### config.mk
export PLATFORM = ihp-sg13g2
export DESIGN_NAME = clock_chrono_gen
export DESIGN_NICKNAME = d
export VERILOG_FILES = /design/src/rtl/clock_pkg.sv /design/src/rtl/hms_counter.sv /design/src/rtl/clock_chrono_gen.sv
export SDC_FILE = /design/constraint.sdc
export NUM_CORES = 1
export LEC_CHECK = 0
export BUFFER_PORTS_ARGS = -buffer_cell sg13g2_buf_2
export CORE_UTILIZATION = 30
export DETAILED_ROUTE_END_ITERATION = 7
export PLACE_DENSITY = 0.59
export SYNTH_ARGS = -nofsm -noshare
export SYNTH_HDL_FRONTEND = slang
export SYNTH_SLANG_ARGS = --single-unit
### constraint.sdc
create_clock -name clk -period 1.5 [get_ports clk]
set_clock_uncertainty 0.05 [all_clocks]
set_input_delay 0.15 -clock clk [delete_from_list [all_inputs] [get_ports clk]]
set_output_delay 0.15 -clock clk [all_outputs]
set_load 0.01 [all_outputs]
### src/rtl/clock_pkg.sv
// Shared types, limits and range check for the clock/stopwatch block.
package clock_pkg;

  localparam int unsigned HW      = 5;
  localparam int unsigned MW      = 6;
  localparam int unsigned SW      = 6;
  localparam int unsigned SEC_MAX = 59;
  localparam int unsigned MIN_MAX = 59;

  typedef enum logic [1:0] {
    R0 = 2'd0,
    R1 = 2'd1,
    C0 = 2'd2,
    C1 = 2'd3
  } view_state_t;

  // True when h:m:s is a legal time of day for the given hour modulus.
  function automatic logic time_in_range(input logic [HW-1:0] h,
                                         input logic [MW-1:0] m,
                                         input logic [SW-1:0] s,
                                         input int unsigned   hour_mod);
    return (32'(h) < hour_mod) && (32'(m) <= MIN_MAX) && (32'(s) <= SEC_MAX);
  endfunction

endpackage

### src/rtl/hms_counter.sv
// Hours:minutes:seconds counter with clear, load and up/down single-step.
module hms_counter
  import clock_pkg::*;
#(
  parameter int unsigned HOUR_MOD = 24
) (
  input  logic          clk,
  input  logic          rst,
  input  logic          en,
  input  logic          up,
  input  logic          clr,
  input  logic          load,
  input  logic [HW-1:0] load_h,
  input  logic [MW-1:0] load_m,
  input  logic [SW-1:0] load_s,
  output logic [HW-1:0] h,
  output logic [MW-1:0] m,
  output logic [SW-1:0] s,
  output logic          at_max,
  output logic          at_zero
);

  localparam logic [HW-1:0] H_MAX = HW'(HOUR_MOD - 1);
  localparam logic [MW-1:0] M_MAX = MW'(MIN_MAX);
  localparam logic [SW-1:0] S_MAX = SW'(SEC_MAX);

  logic [HW-1:0] h_nxt;
  logic [MW-1:0] m_nxt;
  logic [SW-1:0] s_nxt;

  // Priority clr > load > step; all carries/borrows resolve in one edge.
  always_comb begin
    h_nxt = h;
    m_nxt = m;
    s_nxt = s;
    if (clr) begin
      h_nxt = '0;
      m_nxt = '0;
      s_nxt = '0;
    end else if (load) begin
      h_nxt = load_h;
      m_nxt = load_m;
      s_nxt = load_s;
    end else if (en) begin
      if (up) begin
        if (s == S_MAX) begin
          s_nxt = '0;
          if (m == M_MAX) begin
            m_nxt = '0;
            h_nxt = (h == H_MAX) ? '0 : h + HW'(1);
          end else begin
            m_nxt = m + MW'(1);
          end
        end else begin
          s_nxt = s + SW'(1);
        end
      end else begin
        if (s == '0) begin
          s_nxt = S_MAX;
          if (m == '0) begin
            m_nxt = M_MAX;
            h_nxt = (h == '0) ? H_MAX : h - HW'(1);
          end else begin
            m_nxt = m - MW'(1);
          end
        end else begin
          s_nxt = s - SW'(1);
        end
      end
    end
  end

  always_ff @(posedge clk) begin
    if (rst) begin
      h <= '0;
      m <= '0;
      s <= '0;
    end else begin
      h <= h_nxt;
      m <= m_nxt;
      s <= s_nxt;
    end
  end

  assign at_max  = (h == H_MAX) && (m == M_MAX) && (s == S_MAX);
  assign at_zero = (h == '0) && (m == '0) && (s == '0);

endmodule

### src/rtl/clock_chrono_gen.sv
// Time-of-day clock plus stopwatch with prescaler, alarm and shared display mux.
module clock_chrono_gen
  import clock_pkg::*;
#(
  parameter int unsigned TICK_DIV            = 1,
  parameter int unsigned HOUR_MOD            = 24,
  parameter int unsigned CHRONO_STOP_AT_ZERO = 0
) (
  input  logic          clk,
  input  logic          rst,
  input  logic          startstop,
  input  logic          zera,
  input  logic          ud,
  input  logic          rc,
  input  logic          set_en,
  input  logic [HW-1:0] set_h,
  input  logic [MW-1:0] set_m,
  input  logic [SW-1:0] set_s,
  input  logic          alarm_wr,
  input  logic [HW-1:0] alarm_h,
  input  logic [MW-1:0] alarm_m,
  input  logic          alarm_on,
  input  logic          alarm_ack,
  output logic          tick,
  output logic          nrc,
  output logic [HW-1:0] hora,
  output logic [MW-1:0] minutos,
  output logic [SW-1:0] segundos,
  output logic          alarm,
  output logic          chrono_done
);

  localparam int unsigned   DIV_W  = (TICK_DIV > 1) ? $clog2(TICK_DIV) : 1;
  localparam logic          STOP_Z = (CHRONO_STOP_AT_ZERO != 0);
  localparam logic [HW-1:0] H_MAX  = HW'(HOUR_MOD - 1);
  localparam logic [MW-1:0] M_MAX  = MW'(MIN_MAX);
  localparam logic [SW-1:0] S_MAX  = SW'(SEC_MAX);

  logic [DIV_W-1:0] div_cnt;
  logic [HW-1:0]    clk_h, sw_h, al_h, pre_h;
  logic [MW-1:0]    clk_m, sw_m, al_m, pre_m;
  logic [SW-1:0]    clk_s, sw_s;
  logic             clk_at_max, clk_at_zero, sw_at_max, sw_at_zero;
  logic             set_ok, alarm_ok, sw_step, sw_hold, sw_one, alarm_hit;
  view_state_t      state_q, state_nxt;
  logic             nrc_nxt;
  logic             unused_ok;

  // Seconds prescaler; tick marks the last count of each period.
  always_ff @(posedge clk) begin
    if (rst || tick) div_cnt <= '0;
    else             div_cnt <= div_cnt + DIV_W'(1);
  end

  assign tick     = (div_cnt == DIV_W'(TICK_DIV - 1));
  assign set_ok   = set_en && time_in_range(set_h, set_m, set_s, HOUR_MOD);
  assign alarm_ok = alarm_wr && time_in_range(alarm_h, alarm_m, SW'(0), HOUR_MOD);

  hms_counter #(.HOUR_MOD(HOUR_MOD)) u_clock (
    .clk     (clk),
    .rst     (rst),
    .en      (tick),
    .up      (1'b1),
    .clr     (1'b0),
    .load    (set_ok),
    .load_h  (set_h),
    .load_m  (set_m),
    .load_s  (set_s),
    .h       (clk_h),
    .m       (clk_m),
    .s       (clk_s),
    .at_max  (clk_at_max),
    .at_zero (clk_at_zero)
  );

  // Stopwatch freezes at zero when configured as a stop-at-zero countdown.
  assign sw_step = tick && startstop;
  assign sw_hold = STOP_Z && !ud && sw_at_zero;
  assign sw_one  = (sw_h == '0) && (sw_m == '0) && (sw_s == SW'(1));

  hms_counter #(.HOUR_MOD(HOUR_MOD)) u_chrono (
    .clk     (clk),
    .rst     (rst),
    .en      (sw_step && !sw_hold),
    .up      (ud),
    .clr     (zera),
    .load    (1'b0),
    .load_h  ('0),
    .load_m  ('0),
    .load_s  ('0),
    .h       (sw_h),
    .m       (sw_m),
    .s       (sw_s),
    .at_max  (sw_at_max),
    .at_zero (sw_at_zero)
  );

  always_ff @(posedge clk) begin
    if (rst)                                                  chrono_done <= 1'b0;
    else if (zera)                                            chrono_done <= 1'b0;
    else if (STOP_Z && sw_step && !ud && (sw_at_zero || sw_one)) chrono_done <= 1'b1;
  end

  always_ff @(posedge clk) begin
    if (rst) begin
      al_h <= '0;
      al_m <= '0;
    end else if (alarm_ok) begin
      al_h <= alarm_h;
      al_m <= alarm_m;
    end
  end

  // The tick lands on al_h:al_m:00 exactly when the clock sits one second earlier.
  always_comb begin
    pre_h = al_h;
    pre_m = al_m - MW'(1);
    if (al_m == '0) begin
      pre_m = M_MAX;
      pre_h = (al_h == '0) ? H_MAX : al_h - HW'(1);
    end
  end

  assign alarm_hit = tick && !set_ok && alarm_on &&
                     (clk_h == pre_h) && (clk_m == pre_m) && (clk_s == S_MAX);

  always_ff @(posedge clk) begin
    if (rst)            alarm <= 1'b0;
    else if (alarm_hit) alarm <= 1'b1;
    else if (alarm_ack) alarm <= 1'b0;
  end

  always_ff @(posedge clk) begin
    if (rst) begin
      state_q <= R0;
      nrc     <= 1'b1;
    end else begin
      state_q <= state_nxt;
      nrc     <= nrc_nxt;
    end
  end

  // View toggles on each full press/release of rc.
  always_comb begin
    state_nxt = state_q;
    case (state_q)
      R0: if (rc)  state_nxt = R1;
      R1: if (!rc) state_nxt = C0;
      C0: if (rc)  state_nxt = C1;
      C1: if (!rc) state_nxt = R0;
      default:     state_nxt = R0;
    endcase
    nrc_nxt = (state_nxt == R0) || (state_nxt == R1);
  end

  always_comb begin
    hora     = nrc ? clk_h : sw_h;
    minutos  = nrc ? clk_m : sw_m;
    segundos = nrc ? clk_s : sw_s;
  end

  assign unused_ok = &{1'b0, clk_at_max, clk_at_zero, sw_at_max};

endmodule

* Word-level counts from Yosys, hierarchy flattened *
Cells that the tools add are included.

word-level totals
  register bits = 50
  latch bits = 0
  bits in writable memories = 0
  memory bits (read-only) = 0
  input bits = 38
  output and inout port bits = 21
  word-level logic and storage cells = 116
  memories = 0

cells by class
  $add $sub $neg = 12
  multipliers = 0
  div/mod/pow operators = 0
  order comparisons = 5
  equality and inequality tests = 15
  shift operators = 0
  mux-type cells = 40
  bitwise gates (word level) = 1
  reduce and logical (&&, ||, !) cells = 31

operator list
  cell                 number
  $mux 6               18
  $mux 5               15
  $add 6x1->6 const B  4
  $eq 6x6->1 const B   4
  $le 6x6->1 const B   3
  $logic_not 6->1      3
  $sub 6x1->6 const B  3
  $logic_and 1x1->1    11
  $add 5x1->5 const B  2
  $eq 5x5->1 const B   2
  $logic_not 5->1      2
  $lt 5x5->1 const B   2
  $reduce_bool 2->1    5
  $sub 5x1->5 const B  2
  $mux 2               4
  $pmux 2 s4           1
  $eq 6x6->1           1
  $ne 2x1->1 const B   3
  $reduce_and 3->1     2
  $eq 5x5->1           1
  $reduce_and 5->1     1
  $eq 2x1->1 const B   2
  $eq 2x2->1 const B   2
  $logic_not 2->1      2
  7 further kinds      9

* Logic depth before layout (Yosys ltp) *
Gate-level depths: netlist (run 1).

  word-level depth = 11
  mapped depth = 9
  gate-level depth less buffers = 6

* Modules after synthesis *
From an unflattened synthesis (run 1), not the netlist that was laid out.

second synthesis, totals
  cells, all modules = 595
  area total of the unflattened synthesis = 8224.1 um^2

by module, submodules not included
  module                  times used  cells each  area an instance (um^2)  seq. area each (um^2)
  hms_counter (u_chrono)  1           223         3069.7                   832.8
  hms_counter (u_clock)   1           227         2995.3                   832.8
  clock_chrono_gen        1           145         2159.1                   783.8

* Worst setup path before layout (run 1) *
No wires, ideal clock.

  path kind = register -> register
  start point = register u_chrono.s[0]
  end point = register u_chrono.h[1]
  library setup time = 117 ps
  arrival = 1142 ps
  data required time = 1333 ps
  setup slack = 191 ps
  stages on the path, launching flop included = 10
  buffers on the path = 3
  period minus slack after synthesis = 1309 ps
  cells stage by stage = dfrbpq_1 -> buf_4 -> or4_1 -> buf_2 -> or4_1 -> a21oi_2 -> o21ai_1 -> buf_2 -> or4_1 -> nand2_1

between the ends
  cells in the longest elaborated chain, start to end = 3
  elaborated cells on any way between the ends = 5
  classes of those cells = 2 x eq/ne; 3 x reduce/logical

RTL lines
  item                                                                     line               source
  start: declaration                                                       hms_counter.sv:18  output logic [SW-1:0] s,
  start signal: assignment                                                 hms_counter.sv:81  s <= s_nxt;
  $eq 6x6->1 / $logic_not 6->1 (equally long branches)                     n/a
  $ne 2x1->1 (no source line) / $reduce_bool 2->1 (equally long branches)  n/a
  $reduce_and 5->1 (no source line) (*)                                    n/a
  end signal: assignment                                                   hms_counter.sv:79  h <= h_nxt;
  end: declaration                                                         hms_counter.sv:16  output logic [HW-1:0] h,

Mark *: on every way between the ends. The rest lies on a longest branch, timed or not.
A chain may end at the register's enable or synchronous reset.

* Worst setup path after layout (run 1) *
  start point = register u_chrono.s[3]
  end point = register u_chrono.m[4]

between the ends
  cells in the longest elaborated chain, start to end = 3
  elaborated cells on any way between the ends = 5
  classes of those cells = 2 x eq/ne; 3 x reduce/logical

RTL lines
  item                                                                     line               source
  $eq 6x6->1 / $logic_not 6->1 (equally long branches)                     n/a
  $ne 2x1->1 (no source line) / $reduce_bool 2->1 (equally long branches)  n/a
  $reduce_and 3->1 (no source line) (*)                                    n/a
  end signal: assignment                                                   hms_counter.sv:80  m <= m_nxt;
  end: declaration                                                         hms_counter.sv:17  output logic [MW-1:0] m,

Marks and branches as above.

==> results.sh, run 1 <==
export IMPL_status="completed"
export IMPL_grt_pass1_wl_um=21770
export IMPL_drcViolationCount=0
export IMPL_clock_fmax_mhz=729.8
export IMPL_seq_area_um2=2449
export IMPL_clock_latency_ns=0.18
export IMPL_n_fill_cell=1420
export IMPL_cts_root_buffer="buf_8"
export IMPL_tightest_slew_ns=0.4275
export IMPL_synth_flop_cell="dfrbpq_1"
export IMPL_drv_cap=0
export IMPL_worst_r2r_setup_slack_ns=0.13
export IMPL_critPathCaptureType="flip-flop"
export IMPL_cts_made_buffers=9
export IMPL_place_congestion=0.5296
export IMPL_synth_most_common_cell="nor2_1"
export IMPL_p_total_mw=3.172
export IMPL_grt_antenna_before_repair=0
export IMPL_yosys_warnings=1
export IMPL_ant_nets=0
export IMPL_period_share_pct=91.35
export IMPL_clockBufferDepth=2
export IMPL_postCtsHoldBufs=0
export IMPL_grt_pass1_vias=3473
export IMPL_synth_cell_type_count=33
export IMPL_worstPathArrival_ns=1.38
export IMPL_rsz0062_at_grt="no"
export IMPL_critPathRequiredTime_ns=1.51
export IMPL_port_buffers=57
export IMPL_antenna_cells=0
export IMPL_grt_overflow=0
export IMPL_grt_util_all_layers_pct=5.634
export IMPL_holdWs_ns=0.08487
export IMPL_clock_sinks=50
export IMPL_syn_cell_area_um2=6516
export IMPL_fin_cells=603
export IMPL_worstPathMaxFanout=7
export IMPL_syn_inst=475
export IMPL_yosys_area_top_type_share_pct=37.60
export IMPL_irDropWorstVdd_v=0.003815
export IMPL_fin_tns_setup_ns=0
export IMPL_synth_area_leaders="dfrbpq_1 (38%), nor2_1 (6.0%), o21ai_1 (5.6%), nand2_1 (5.5%), a21oi_1 (5.3%)"
export IMPL_cts_htree_levels=3
export IMPL_final_util_pct=36.22
export IMPL_synth_seq_cells=50
export IMPL_setup_viol_count_final=0
export IMPL_core_um2=21100
export IMPL_die_w_um=182.4
export IMPL_initial_core_util_pct=30.88
export IMPL_drive_gt1_share_pct=11.94
export IMPL_rows=38
export IMPL_clk_pin_slew_worst_paths_ns=0.03
export IMPL_viasPerCell=5.755
export IMPL_placed_cells=588
export IMPL_hold_viol=0
export IMPL_drv_fanout=0
export IMPL_avgSynthCellArea_um2=13.72
export IMPL_multi_input_area_um2=3578
export IMPL_p_per_area_nw_per_um2=415.1
export IMPL_cts_tree="built"
export IMPL_wl_per_cell_um=22.87
export IMPL_relSlewSlack_pct=82.95
export IMPL_start_kind="flip-flop"
export IMPL_grt_start_max_net_pins=9
export IMPL_area_delta_synth_final_pct=17.29
export IMPL_dieArea_um2=33260
export IMPL_die_y_um=182.4
export IMPL_routed_wl_um=13790
export IMPL_period_needed_ns=1.370
export IMPL_taps=0
export IMPL_synthTopCellsByCount="nor2_1 (54), dfrbpq_1 (50), nand2_1 (49), o21ai_1 (40), a21oi_1 (38)"
export IMPL_leakage_nw=862.4
export IMPL_synth_seq_area_share_pct=37.60
export IMPL_synth_top_area_cell="dfrbpq_1"
export IMPL_firstDrtPassIters=4
export IMPL_io_pins=59
export IMPL_dp_hpwl_um=11410
export IMPL_num_vias=3470
export IMPL_worstHoldPathType="in -> reg"
export IMPL_drtIter0Drc=210
export IMPL_nets=637
export IMPL_drv_slew=0
export IMPL_critPathKind="reg -> reg"
[report_power, final]
part	switching (mW)	internal (mW)
sequential	0.0462	1.88
clock	0.351	0.454
combinational	0.249	0.193
[logic make-up after synthesis]
kind of cell / synth area share (%)
buffers and inverters: 7.436
other: 0.2228
xor gates and xnor gates: 5.570
and+or+nand+nor: 30.08
DFF: 37.60
muxes: 4.734
AOI/OAI and AO/OA: 14.37
[state kept, by name, summed over array words and instances (netlist names)]
register / flops
al_h: 5
state_q: 2
u_clock.s: 6
alarm: 1
al_m: 6
u_chrono.h: 5
nrc: 1
u_clock.h: 5
u_chrono.s: 6
div_cnt: 1
u_chrono.m: 6
u_clock.m: 6
[per-layer routing]
metal / routed length [um] / up-vias / track usage, %
Metal1: - / 1872 / -
Metal2: 7289 / 1542 / 13.98
Metal3: 6158 / 56 / 9.005
Metal4: 341 / 0 / 0.09456
Metal5: 0 / - / 0
[placed cells by master, fill, tap and decap left out, drive strengths merged]
master	n
a221oi	7
nand2	49
xor2	13
nand3	15
a21o	2
o21ai	40
nand4	14
and3	4
tielo	2
and2	14
nor2b	17
or2	1
dfrbpq	50
buf	117
a21oi	39
or3	8
a22oi	8
tiehi	50
nand3b	3
mux2	17
and4	1
nor4	5
nand2b	3
nor2	54
nor3	29
inv	25
xnor2	12
or4	4
[final timing paths]
| path | start | end | cells past startpoint |
|---|---|---|---|
| setup reg to reg | u_chrono.s[3]$_SDFFE_PP0P_ | u_chrono.m[4]$_SDFFE_PP0P_ | 8 |
| hold reg to reg | state_q[1]$_SDFF_PP0_ | state_q[1]$_SDFF_PP0_ | 2 |
| hold / removal | rc | state_q[0]$_SDFF_PP0_ | 2 |
| setup / recovery | u_chrono.s[3]$_SDFFE_PP0P_ | u_chrono.m[4]$_SDFFE_PP0P_ | 8 |
[per-stage QoR]
step | area, um^2 | setup WS, ns
finish | 7642 | 0.1298
CTS | 7631 | 0.1123
detailed placement | 7386 | 0.1290
global route | 7642 | 0.01405
global placement | 7386 | 0.1606
floorplan | 6878 | 0.1906
[cell type report]
cell class,count,share of cell area (%)
timing repair buffer,108,11.63
inverter,19,1.353
clock buffer,9,2.778
clock inverter,6,0.4274
multi-input combinational,359,46.82
tie,52,4.938
sequential,50,32.05
[critical path: stages (launching register included)]
cell and delay [ns]:
dfrbpq_1 0.22, or4_1 0.23, or4_1 0.18, a21oi_2 0.08, buf_1 0.17, buf_2 0.14
nand2_1 0.05, a22oi_1 0.09, nor2_1 0.04
[timing repair]
item / 4_1_cts / 5_1_grt
setup buffers: 0 / 0
setup endpoints to repair: 0 / 1
gates resized for setup: 0 / 1
hold endpoints to repair: 0 / 0
Power figures use the tool's default switching activity.
==> inputs of run 2 (changes only) <==
CTS_BUF_LIST = sg13g2_buf_4   (was unset)
==> run 2 against run 1 <==
  * Global-route usage is essentially flat
  * Maximum frequency shrank 0.12%
  * Sequential share of layout area up 0.14 points
==> results.sh, run 2 (same netlist as run 1, synthesis figures left out) <==
export IMPL_critPathKind="reg -> reg"
export IMPL_hold_viol=0
export IMPL_cts_htree_levels=3
export IMPL_io_pins=59
export IMPL_period_share_pct=91.46
export IMPL_fin_tns_setup_ns=0
export IMPL_worst_r2r_setup_slack_ns=0.13
export IMPL_netSwitchingPower_mw=0.6049
export IMPL_grt_pass1_vias=3476
export IMPL_leakage_nw=861.9
export IMPL_wl_per_cell_um=22.73
export IMPL_num_vias=3436
export IMPL_metal4_length_um=156
export IMPL_combPwrFrac_pct=15.4
export IMPL_drv_fanout=0
export IMPL_topRoutingLayerUsed="Metal5"
export IMPL_relSlewSlack_pct=83.31
export IMPL_initial_core_util_pct=30.88
export IMPL_cts_tree="built"
export IMPL_dieArea_um2=33260
export IMPL_viasPerCell=5.670
export IMPL_r2r_cells=6
export IMPL_place_congestion=0.5296
export IMPL_critPathCaptureType="flip-flop"
export IMPL_holdPathStages=3
export IMPL_drtIter0Drc=191
export IMPL_ant_nets=0
export IMPL_rsz0062_at_grt="yes"
export IMPL_worstHoldPathType="in -> reg"
export IMPL_fin_cells=606
export IMPL_crit_start="u_chrono.s[3]$_SDFFE_PP0P_"
export IMPL_p_per_area_nw_per_um2=381.9
export IMPL_switching_share_pct=20.81
export IMPL_rows=38
export IMPL_min_to="al_h[1]$_SDFFE_PP0P_"
export IMPL_worstPathMaxFanout=7
export IMPL_core_um2=21100
export IMPL_clock_fmax_mhz=729.0
export IMPL_drive_gt1_share_pct=11.88
export IMPL_cts_made_buffers=9
export IMPL_antenna_cells=0
export IMPL_die_y_um=182.4
export IMPL_drv_cap=0
export IMPL_die_w_um=182.4
export IMPL_n_fill_cell=1425
export IMPL_multi_input_area_um2=3578
export IMPL_cts_root_buffer="buf_4"
export IMPL_grt_start_max_net_pins=9
export IMPL_dp_hpwl_um=11410
export IMPL_critPathMostFrequentCell="or4_1"
export IMPL_clk_pin_slew_worst_paths_ns=0.05
export IMPL_clockBufferDepth=2
export IMPL_start_kind="flip-flop"
export IMPL_tightest_slew_ns=0.4186
export IMPL_placed_cells=588
export IMPL_setup_viol_count_final=0
export IMPL_irDropWorstVdd_v=0.002877
export IMPL_post_cts_setup_buffers=0
export IMPL_clock_sinks=50
export IMPL_routed_wl_um=13780
export IMPL_final_cell_mix="buf_2 (58), nor2_1 (54), dfrbpq_1 (50), tiehi (50), buf_1 (50)"
export IMPL_wl_metal2_um=7445
export IMPL_timing_rr_end="u_chrono.h[2]$_SDFFE_PP0P_"
export IMPL_wl_metal3_um=6172
export IMPL_grt_pass1_wl_um=21790
export IMPL_area_delta_synth_final_pct=16.79
export IMPL_drcViolationCount=0
export IMPL_final_common_cell="buf_2"
export IMPL_r2r_start="u_chrono.s[3]$_SDFFE_PP0P_"
export IMPL_hold_path_startpoint="alarm_h[1]"
export IMPL_clock_latency_ns=0.24
export IMPL_p_int_mw=2.301
export IMPL_period_needed_ns=1.372
export IMPL_grt_antenna_before_repair=0
export IMPL_slowest_delay_ns=0.24
export IMPL_grt_util_all_layers_pct=5.651
export IMPL_firstDrtPassIters=4
export IMPL_power_frac_seq_pct=65.9
export IMPL_grt_overflow=0
export IMPL_clkPwrFrac_pct=18.7
export IMPL_critPathRequiredTime_ns=1.57
export IMPL_worstPathArrival_ns=1.44
export IMPL_taps=0
export IMPL_status="completed"
export IMPL_drv_slew=0
export IMPL_slowest_stage="or4_1"
export IMPL_nets=640
export IMPL_worstPathCellList="or4_1 -> or4_1 -> a21oi_2 -> o21ai_1 -> or4_1 -> nand2_1"
export IMPL_port_buffers=57
export IMPL_seq_area_um2=2449
[run 2: cell types whose count changed in the layout (fill, tap and decap cells not counted), sizes merged]
cell         delta
dlygate4sd3     +3
[run 2: worst max-delay path: cells and delay by family, from the launching register on]
kind	cells	cell delay, ns
AO/OA/AOI/OAI	2	0.29
flip-flops	1	0.23
AND/OR/NAND/NOR	4	0.69
[run 2: per-layer routing]
| layer | up-vias | track usage, % |
|---|---|---|
| Metal1 | 1876 | - |
| Metal5 | - | 0 |
| Metal4 | 2 | 0.09456 |
| Metal3 | 34 | 9.161 |
| Metal2 | 1524 | 13.86 |
[run 2: worst max-delay path by stage]
stage                                      end  slack (ns)  cells after the start
floorplan           u_chrono.h[1]$_SDFFE_PP0P_        0.19                      9
global placement     u_clock.m[4]$_SDFFE_PP0P_        0.16                      6
detailed placement   u_clock.m[4]$_SDFFE_PP0P_        0.13                      6
CTS                  u_clock.m[4]$_SDFFE_PP0P_        0.11                      6
global route         u_clock.h[4]$_SDFFE_PP0P_      -0.003                      6
finish              u_chrono.h[2]$_SDFFE_PP0P_        0.13                      6
[run 2: power groups by stage]
stage	Combinational, mW	Sequential [mW]	Clock (mW)
global route	0.498	1.92	0.631
floorplan	0.319	1.92	0
CTS	0.441	1.92	0.569
finish	0.447	1.92	0.544
detailed placement	0.439	1.94	0
global placement	0.432	1.94	0
[run 2: final cells by class]
cell class              count  area share, %
tie cells                  52          4.959
inverters                  19          1.359
flip-flops and latches     50          32.19
multi-input cells         359          47.02
clock buffers               9          1.717
clock inverters             6         0.4292
repair buffers            111          12.33
[run 2: through the flow]
step	cell area (um^2)	total power, mW	setup WS (ns)	hold WS, ns	util, %
6_report	7610	2.906	0.1282	0.03054	36.07
5_1_grt	7610	3.049	-0.002912	-0.001138	36.07
4_1_cts	7550	2.925	0.1084	0.009174	35.78
3_5_place_dp	7386	2.381	0.1290	0.2445	35.01
3_3_place_gp	7386	2.371	0.1606	0.2537	35.01
2_1_floorplan	6878	2.237	0.1906	0.1901	-
[run 2: timing repair]
| action | in CTS | in global routing |
|---|---|---|
| hold buffers | 0 | 3 |
| gates resized for setup | 0 | 1 |
| setup endpoints to repair | 0 | 3 |
| endpoints found under the hold margin | 0 | 2 |
==> inputs of run 3 (changes only) <==
BUFFER_PORTS_ARGS = -buffer_cell sg13g2_buf_4   (was -buffer_cell sg13g2_buf_2)
==> run 3 against run 2 <==
  * Combinational power up 8.5%
  * Clock-buffer cell count unchanged
  * Wire length shrank 1.1%
  * Sequential share of layout area shrank 1.4 points
  * Sequential power about the same
  * Critical endpoint is now u_chrono.m[4]$_SDFFE_PP0P_
  * Highest routed layer is now Metal4
==> results.sh, run 3 (same netlist as run 1, synthesis figures left out) <==
export IMPL_fin_tns_setup_ns=0
export IMPL_p_per_area_nw_per_um2=369.6
export IMPL_hold_viol=0
export IMPL_period_share_pct=91.71
export IMPL_initial_core_util_pct=30.88
export IMPL_hold_path_startpoint="rst"
export IMPL_worstPathMaxFanout=8
export IMPL_drv_slew=0
export IMPL_io_pins=59
export IMPL_routed_wl_um=13630
export IMPL_drcViolationCount=0
export IMPL_nets=645
export IMPL_rsz0062_at_grt="no"
export IMPL_clock_fmax_mhz=726.9
export IMPL_dieArea_um2=33260
export IMPL_viasPerCell=5.655
export IMPL_holdWs_ns=0.03690
export IMPL_worstPathArrival_ns=1.44
export IMPL_clock_latency_ns=0.24
export IMPL_cts_htree_levels=3
export IMPL_leakage_nw=843.8
export IMPL_design_area_um2=7962
export IMPL_final_common_cell="buf_4"
export IMPL_cts_tree="built"
export IMPL_grt_util_all_layers_pct=5.586
export IMPL_grt_start_max_net_pins=9
export IMPL_port_buffers=57
export IMPL_relSlewSlack_pct=90.03
export IMPL_firstDrtPassIters=5
export IMPL_grt_pass1_vias=3451
export IMPL_period_needed_ns=1.376
export IMPL_tightest_slew_ns=0.2499
export IMPL_r2r_start="u_chrono.s[0]$_SDFFE_PP0P_"
export IMPL_drv_fanout=0
export IMPL_drtIter0Drc=270
export IMPL_die_w_um=182.4
export IMPL_core_um2=21100
export IMPL_cts_root_buffer="buf_4"
export IMPL_clk_pin_slew_worst_paths_ns=0.06
export IMPL_dp_hpwl_um=11190
export IMPL_clockBufferDepth=2
export IMPL_irDropWorstVdd_v=0.003726
export IMPL_area_delta_synth_final_pct=22.19
export IMPL_critPathRequiredTime_ns=1.57
export IMPL_antenna_cells=0
export IMPL_setup_viol_count_final=0
export IMPL_grt_overflow=0
export IMPL_wl_per_cell_um=22.30
export IMPL_critPathCaptureType="flip-flop"
export IMPL_place_congestion=0.5244
export IMPL_start_kind="flip-flop"
export IMPL_cts_made_buffers=9
export IMPL_place_area_um2=7697
export IMPL_ant_nets=0
export IMPL_worstHoldPathType="in -> reg"
export IMPL_grt_pass1_wl_um=21510
export IMPL_grt_antenna_before_repair=0
export IMPL_critPathKind="reg -> reg"
export IMPL_drv_cap=0
export IMPL_crit_start="u_chrono.s[0]$_SDFFE_PP0P_"
export IMPL_num_vias=3455
export IMPL_final_cell_mix="buf_4 (67), nor2_1 (54), buf_1 (51), dfrbpq_1 (50), tiehi (50)"
export IMPL_clock_sinks=50
export IMPL_drive_gt1_share_pct=12.60
export IMPL_status="completed"
export IMPL_die_y_um=182.4
export IMPL_rows=38
export IMPL_taps=0
[run 3: path summary, 6_finish.rpt]
kind | end | slack, ns | cells past startpoint
max | u_chrono.m[4]$_SDFFE_PP0P_ | 0.12 | 9
min | state_q[1]$_SDFF_PP0_ | 0.04 | 2
max reg2reg | u_chrono.m[4]$_SDFFE_PP0P_ | 0.12 | 9
min reg2reg | state_q[1]$_SDFF_PP0_ | 0.27 | 2
[run 3: layout make-up]
cell class / instances / area [um^2]
tie cells: 52 / 377.4
inverters: 19 / 103.4
fillers: 1418 / 13140
clock buffers: 9 / 130.6
repair buffers: 116 / 1290
flip-flops and latches: 50 / 2449
multi-input cells: 359 / 3578
clock inverters: 6 / 32.66
[run 3: critical path, stage by stage (launching register included)]
cell	delay (ns)
dfrbpq_1	0.23
buf_1	0.13
and2_1	0.13
nand4_1	0.16
a21oi_2	0.10
buf_2	0.14
buf_1	0.13
nand2_1	0.07
a22oi_1	0.09
nor2_1	0.04
[run 3: where the power goes]
group	internal (mW)	switching (mW)	total, mW
logic	0.236	0.249	0.485
clock network	0.234	0.309	0.543
registers	1.87	0.0448	1.91
[run 3: stage by stage]
stage | utilization, % | instances | setup WS (ns) | total power [mW]
final | 37.74 | 611 | 0.1243 | 2.943
after global placement | 36.48 | 588 | 0.1396 | 2.410
after global routing | 37.74 | 611 | 0.008554 | 3.079
after floorplan | - | 525 | 0.1906 | 2.237
after CTS | 37.25 | 603 | 0.09886 | 2.962
after detailed placement | 36.48 | 588 | 0.1140 | 2.418
[run 3: layer usage]
metal   track usage (%)  wire length (um)  up-vias
Metal3            8.735              5919       81
Metal1                -                 -     1887
Metal4           0.1081               375        0
Metal5                0                 0        -
Metal2            14.10              7333     1487
[run 3: timing repair]
item,4_1_cts,5_1_grt
hold buffers,0,2
setup buffers,0,6
resized for setup,0,2
hold endpoints to repair,0,1
setup endpoints to repair,0,9
